===== src/rtl/bnn_pkg.sv =====
// Shared definitions for the folded binary neural-network layer:
// FSM state encoding and elaboration-time width helpers.
package bnn_pkg;

    typedef enum logic [1:0] {
        ST_IDLE  = 2'd0,
        ST_ACCUM = 2'd1,
        ST_DONE  = 2'd2
    } state_e;

    function automatic int clog2(input int value);
        int result;
        int rem;
        result = 0;
        rem    = value - 1;
        while (rem > 0) begin
            result = result + 1;
            rem    = rem >> 1;
        end
        return result;
    endfunction

    // Popcount/threshold width: must represent every count 0..n inclusive.
    function automatic int calc_cw(input int n);
        return clog2(n + 1);
    endfunction

    function automatic int idx_width(input int count);
        return (count > 1) ? clog2(count) : 1;
    endfunction

endpackage


===== src/rtl/bnn_xnor_popcount.sv =====
// Combinational W-bit XNOR followed by a population count of the matches.
module bnn_xnor_popcount
    import bnn_pkg::*;
#(
    parameter  int W  = 16,
    localparam int PW = clog2(W + 1)
) (
    input  logic [W-1:0]  act_i,
    input  logic [W-1:0]  weight_i,
    output logic [PW-1:0] count_o
);

    logic [W-1:0] match;

    // NOTE: every signal written in always_comb gets a value before any branch or loop, so no latch is inferred.
    always_comb begin
        match   = ~(act_i ^ weight_i);
        count_o = '0;
        for (int i = 0; i < W; i++) begin
            count_o = count_o + PW'(match[i]);
        end
    end

endmodule


===== src/rtl/bnn_folded_layer.sv =====
// Folded BNN layer: one W-bit slice per cycle for P neurons at a time,
// S*G cycles per vector, result held until the consumer accepts it.
module bnn_folded_layer
    import bnn_pkg::*;
#(
    parameter  int N       = 64,
    parameter  int W       = 16,
    parameter  int NEURONS = 8,
    parameter  int P       = 4,
    localparam int CW      = calc_cw(N),
    localparam int AW      = idx_width(NEURONS)
) (
    input  logic                    clk,
    input  logic                    rst,
    input  logic                    in_valid,
    output logic                    in_ready,
    input  logic [N-1:0]            in_vector,
    input  logic                    wr_en,
    input  logic [AW-1:0]           wr_addr,
    input  logic [N-1:0]            wr_weight,
    input  logic [CW-1:0]           wr_thresh,
    output logic                    out_valid,
    input  logic                    out_ready,
    output logic [NEURONS-1:0]      out_vector,
    output logic [NEURONS*CW-1:0]   out_popcounts,
    output logic                    busy
);

    localparam int S  = N / W;
    localparam int G  = NEURONS / P;
    localparam int PW = clog2(W + 1);
    localparam int SW = idx_width(S);
    localparam int GW = idx_width(G);

    state_e state_q, state_d;

    logic [W-1:0]       weights_q [NEURONS][S];
    logic [CW-1:0]      thresh_q  [NEURONS];
    logic [W-1:0]       vec_q     [S];
    logic [SW-1:0]      slice_q;
    logic [GW-1:0]      group_q;
    logic [CW-1:0]      acc_q     [P];
    logic [NEURONS-1:0] out_vec_q;
    logic [CW-1:0]      out_pop_q [NEURONS];

    logic               last_slice;
    logic               last_group;
    logic               wr_ok;
    logic [W-1:0]       act_slice;
    logic [AW-1:0]      nidx      [P];
    logic [W-1:0]       w_slice   [P];
    logic [PW-1:0]      pop       [P];
    logic [CW-1:0]      sum       [P];

    assign in_ready   = (state_q == ST_IDLE);
    assign out_valid  = (state_q == ST_DONE);
    assign busy       = (state_q != ST_IDLE);
    assign out_vector = out_vec_q;

    assign last_slice = (slice_q == SW'(S - 1));
    assign last_group = (group_q == GW'(G - 1));
    assign act_slice  = vec_q[slice_q];

    // Writes are honoured only while idle, so a running pass always sees a frozen weight set.
    assign wr_ok = wr_en && (state_q == ST_IDLE) && (32'(wr_addr) < NEURONS);

    always_comb begin
        for (int k = 0; k < P; k++) begin
            nidx[k]    = AW'(int'(group_q) * P + k);
            w_slice[k] = weights_q[nidx[k]][slice_q];
            sum[k]     = acc_q[k] + CW'(pop[k]);
        end
    end

    for (genvar k = 0; k < P; k++) begin : g_lane
        bnn_xnor_popcount #(
            .W (W)
        ) u_popcount (
            .act_i    (act_slice),
            .weight_i (w_slice[k]),
            .count_o  (pop[k])
        );
    end

    for (genvar i = 0; i < NEURONS; i++) begin : g_pop_out
        assign out_popcounts[(i+1)*CW-1 -: CW] = out_pop_q[i];
    end

    always_comb begin
        state_d = state_q;
        unique case (state_q)
            ST_IDLE:  if (in_valid)                  state_d = ST_ACCUM;
            ST_ACCUM: if (last_slice && last_group)  state_d = ST_DONE;
            ST_DONE:  if (out_ready)                 state_d = ST_IDLE;
            default:                                 state_d = ST_IDLE;
        endcase
    end

    // NOTE: sequential state uses non-blocking assignments so every flop samples pre-edge values.
    always_ff @(posedge clk or posedge rst) begin
        if (rst) begin
            state_q <= ST_IDLE;
        end else begin
            state_q <= state_d;
        end
    end

    // NOTE: the weight/threshold arrays are reset as well; after rst the layer computes from all-zero parameters.
    always_ff @(posedge clk or posedge rst) begin
        if (rst) begin
            slice_q   <= '0;
            group_q   <= '0;
            out_vec_q <= '0;
            for (int n = 0; n < NEURONS; n++) begin
                thresh_q[n]  <= '0;
                out_pop_q[n] <= '0;
                for (int s = 0; s < S; s++) begin
                    weights_q[n][s] <= '0;
                end
            end
            for (int s = 0; s < S; s++) begin
                vec_q[s] <= '0;
            end
            for (int k = 0; k < P; k++) begin
                acc_q[k] <= '0;
            end
        end else begin
            if (wr_ok) begin
                thresh_q[wr_addr] <= wr_thresh;
                for (int s = 0; s < S; s++) begin
                    weights_q[wr_addr][s] <= wr_weight[s*W +: W];
                end
            end

            unique case (state_q)
                ST_IDLE: begin
                    if (in_valid) begin
                        slice_q <= '0;
                        group_q <= '0;
                        for (int s = 0; s < S; s++) begin
                            vec_q[s] <= in_vector[s*W +: W];
                        end
                        for (int k = 0; k < P; k++) begin
                            acc_q[k] <= '0;
                        end
                    end
                end
                ST_ACCUM: begin
                    if (last_slice) begin
                        slice_q <= '0;
                        group_q <= last_group ? '0 : group_q + 1'b1;
                        for (int k = 0; k < P; k++) begin
                            out_pop_q[nidx[k]] <= sum[k];
                            out_vec_q[nidx[k]] <= (sum[k] >= thresh_q[nidx[k]]);
                            acc_q[k]           <= '0;
                        end
                    end else begin
                        slice_q <= slice_q + 1'b1;
                        for (int k = 0; k < P; k++) begin
                            acc_q[k] <= sum[k];
                        end
                    end
                end
                default: ;
            endcase
        end
    end

endmodule


===== config.mk =====
export PLATFORM = asap7
export DESIGN_NAME = bnn_folded_layer
export DESIGN_NICKNAME = d
export VERILOG_FILES = /design/src/rtl/bnn_pkg.sv /design/src/rtl/bnn_xnor_popcount.sv /design/src/rtl/bnn_folded_layer.sv
export SDC_FILE = /design/constraint.sdc
export NUM_CORES = 1
export LEC_CHECK = 0
export BUFFER_PORTS_ARGS = -buffer_cell BUFx4_ASAP7_75t_R
export CORE_AREA = 1 1 33 33.2
export CORNER = BC
export CTS_BUF_LIST = BUFx16f_ASAP7_75t_R
export CTS_CLUSTER_DIAMETER = 50
export CTS_CLUSTER_SIZE = 40
export DETAILED_ROUTE_END_ITERATION = 7
export DIE_AREA = 0 0 34 34.2
export HOLD_SLACK_MARGIN = 12.0
export PLACE_DENSITY_LB_ADDON = 0.2
export SLEW_MARGIN = 25
export SYNTH_ARGS = -nofsm -noshare
export SYNTH_HDL_FRONTEND = slang
export SYNTH_HIERARCHICAL = 1
export SYNTH_MINIMUM_KEEP_SIZE = 0
export SYNTH_SLANG_ARGS = --single-unit

===== constraint.sdc =====
# times in ps, capacitances in fF
create_clock -name clk -period 5120 [get_ports clk]
set_input_delay 1280 -clock clk [delete_from_list [all_inputs] [get_ports clk]]
set_output_delay 1280 -clock clk [all_outputs]
set_load 5 [all_outputs]

==> qor.csv <==
metric,value,unit
# rows,118,
NumNets Final,4899,
total negative setup slack,0,ps
Async SR Flop Fraction,100,%
antenna cells,0,
WL M3,6870,microns
RSZ-0062 raised after global routing,no,
Vias/cell,7.84,
crit path DAT,1696,ps
CTS hold repair buffers,0,
reg2reg end,out_vector[5]$_DFFE_PP0P_,
fin crit share,32.2,%
TritonCTS Buffers,22,
"Seq/Total Area, Yosys",47.9,%
FF/Latch Area,276,sq um
dominant cell type by area after synthesis,DFFASRHQNx1,
Synth Flop Type,DFFASRHQNx1,
synthesized instance count,3981,
vias in the first global route,34000,
Worst Hold Launch,thresh_q[15]$_DFFE_PP0P_,
Initial Util,56.7,%
die area,1160,sq um
largest family of logic cells by synthesized area,compound AO/OA/AOI/OAI gates,
Worst setup SP type,input port,
CP required,5167,ps
Root Driver,BUFx16f,
Die Width,34,microns
Compound-Gate Fraction of Synth Area,23.3,%
WHS Endpoint,thresh_q[15]$_DFFE_PP0P_,
DRT Pass-1 Iters,4,
CP startpoint,wr_en,
Die Ht,34.2,microns
final setup violation count,0,
average wire per standard cell,2.73,microns
worst slew pin tran,271,ps
Simple-Gate Fraction of Synth Area,17.1,%
Max Cap Viol,0,
f_max,607,MHz
average cell area after synthesis,0.145,sq um
Final Critical Period,1649,ps
Hold Path Depth,1,
mapped cell area,577,sq um
CTS sink count,729,
area share of the largest cell type after synthesis,47.9,%
Final Routed Wirelength,13600,microns
Post-CTS Setup Inserts,0,
worst reg2reg setup slack,4034,ps
CTS Buffer Depth,3,
Synth area leaders,"DFFASRHQNx1 (48%), OA21x2 (11%), NAND2x1 (9.3%)",
Overflow after GRT,0,
proportion of layout cells with a drive suffix above 1,33.2,%
H-tree levels,1,
post-synthesis cell type count,38,
post_cts resized,0,
worst-skew pair later-pin latency,71,ps
clk slew on worst S/H paths,19,ps
critical path class,input port to register,
post-synthesis xor/xnor area fraction,3.13,%
Port Buf Inserts,209,
Placed Area,623,sq um
Boundary Pins,210,
DR vias,39200,
final-report hold violation count,0,
headroom to the max-slew limit,15.3,%
Post-Place Cells,4970,
worst-path fanout max,60,
Residual DRC,0,
CTS tree,built,
YS warnings,36,
Detailed Route Iter0 Violations,1046,
Fillers,5393,
M2 WL,4550,microns
largest net degree at the start of global routing,135,
Placer Congestion,0.601,
worst r2r path cells,26,
P&R area growth vs syn,9.79,%
Clock Skew,10.5,ps
post-route antenna net violation count,0,
status,finished clean,
Worst setup EP type,register,
core footprint,1020,sq um
#FFs+latches synth,729,
post-route insts no fill,5004,
Hold Crit Class,register to register,
Multi-input gate area,265,sq um
Tot GR Track Use,13.7,%
worst r2r src,slice_q[0]$_DFFE_PP0P_,
first-pass GRT wire length,20300,microns
adder-cell share of the synthesized area,2.33,%
Finished Cell Area,634,sq um
Post-DP HPWL,9120,microns
"Slew Viols, Final",0,
M4 wire len,1870,microns
[through the flow]
step | hold WS, ps | util (%) | worst slack, ps
4_1_cts | 38.9 | 61.9 | 3501
6_report | 38.8 | 62.2 | 3471
2_1_floorplan | 37.2 | - | 2432
5_1_grt | 39.5 | 62.2 | 3467
3_3_place_gp | 38.5 | 61.1 | 3433
3_5_place_dp | 38.8 | 61.2 | 3432
[layout by cell type (no fill, tap or decap), types with 26 or more instances in the layout]
cell type	count
INVx1	361
DFFASRHQNx1	729
FAx1	48
OA211x2	213
MAJx2	28
OAI21x1	84
BUFx4	209
AND2x2	108
BUFx3	26
NOR2x1	75
OR2x2	190
XOR2x2	34
AO21x1	327
AND3x1	45
TIEHIx1	729
BUFx16f	31
XNOR2x2	70
OR3x1	67
NAND2x1	608
OA21x2	612
[synthesized netlist by cell type (4+ instances only)]
library cell	number
AOI21x1	10
XOR2x2	34
OR3x1	71
MAJx2	28
FAx1	48
DFFASRHQNx1	729
INVx1	364
NAND2x1	613
AND4x1	4
BUFx2	277
OR2x2	190
XNOR2x1	8
AND3x1	45
AND2x2	108
NOR2x2	4
AO21x1	327
OAI22x1	11
AOI221x1	4
AO22x1	18
OR4x1	8
OAI21x1	84
NOR2x1	75
XNOR2x2	70
BUFx3	4
OA211x2	213
OA21x2	612
[critical path, cell delays in order]
cell,delay (ps)
BUFx4,15
AND3x1,37
AND2x2,98
NAND2x2,98
BUFx3,64
NAND2x1,27
OA21x2,19
[logic make-up (layout without fill, tap and decap cells)]
family,count (synthesis),after routing
xor+xnor,112,112
other cells,1,729
compound gates,1295,1295
buf+inv,648,647
simple gates,1120,1120
flops,729,729
fa+ha+maj,76,76
[flip-flops by register name, indices dropped and copies added, names as in the netlist]
signal / flops
group_q: 1
slice_q: 2
out_popcounts: 56
thresh_q: 56
acc_q: 28
weights_q: 512
out_vector: 8
state_q: 2
vec_q: 64
[layer usage]
metal	vias up	track usage, %	part of all wire [%]
M1	13700	-	-
M2	22500	32.6	33
M3	2858	28.8	50
M4	189	3.89	14
M5	10	2.09	2.4
M6	0	0	0.15
M7	-	0	0
[area by class of cell]
class	count	area share, %
Tap cell	296	1.36
Clock buffer	23	1.16
Sequential cell	729	43.6
Timing Repair Buffer	256	4.45
Clock inverter	1	0.0874
Tie cell	729	5.03
Inverter	367	2.55
Multi-Input combinational cell	2603	41.8
[worst max-delay path by stage]
stage | endpoint | cells past startpoint
floorplan | acc_q[0]$_DFFE_PP0P_ | 1
global placement | thresh_q[43]$_DFFE_PP0P_ | 7
detailed placement | thresh_q[44]$_DFFE_PP0P_ | 7
CTS | thresh_q[44]$_DFFE_PP0P_ | 7
global route | thresh_q[42]$_DFFE_PP0P_ | 7
finish | thresh_q[46]$_DFFE_PP0P_ | 7
Power is left out: the tool's default activity adds up to more than one toggle a clock period on the data nets, which glitch-free logic cannot reach.
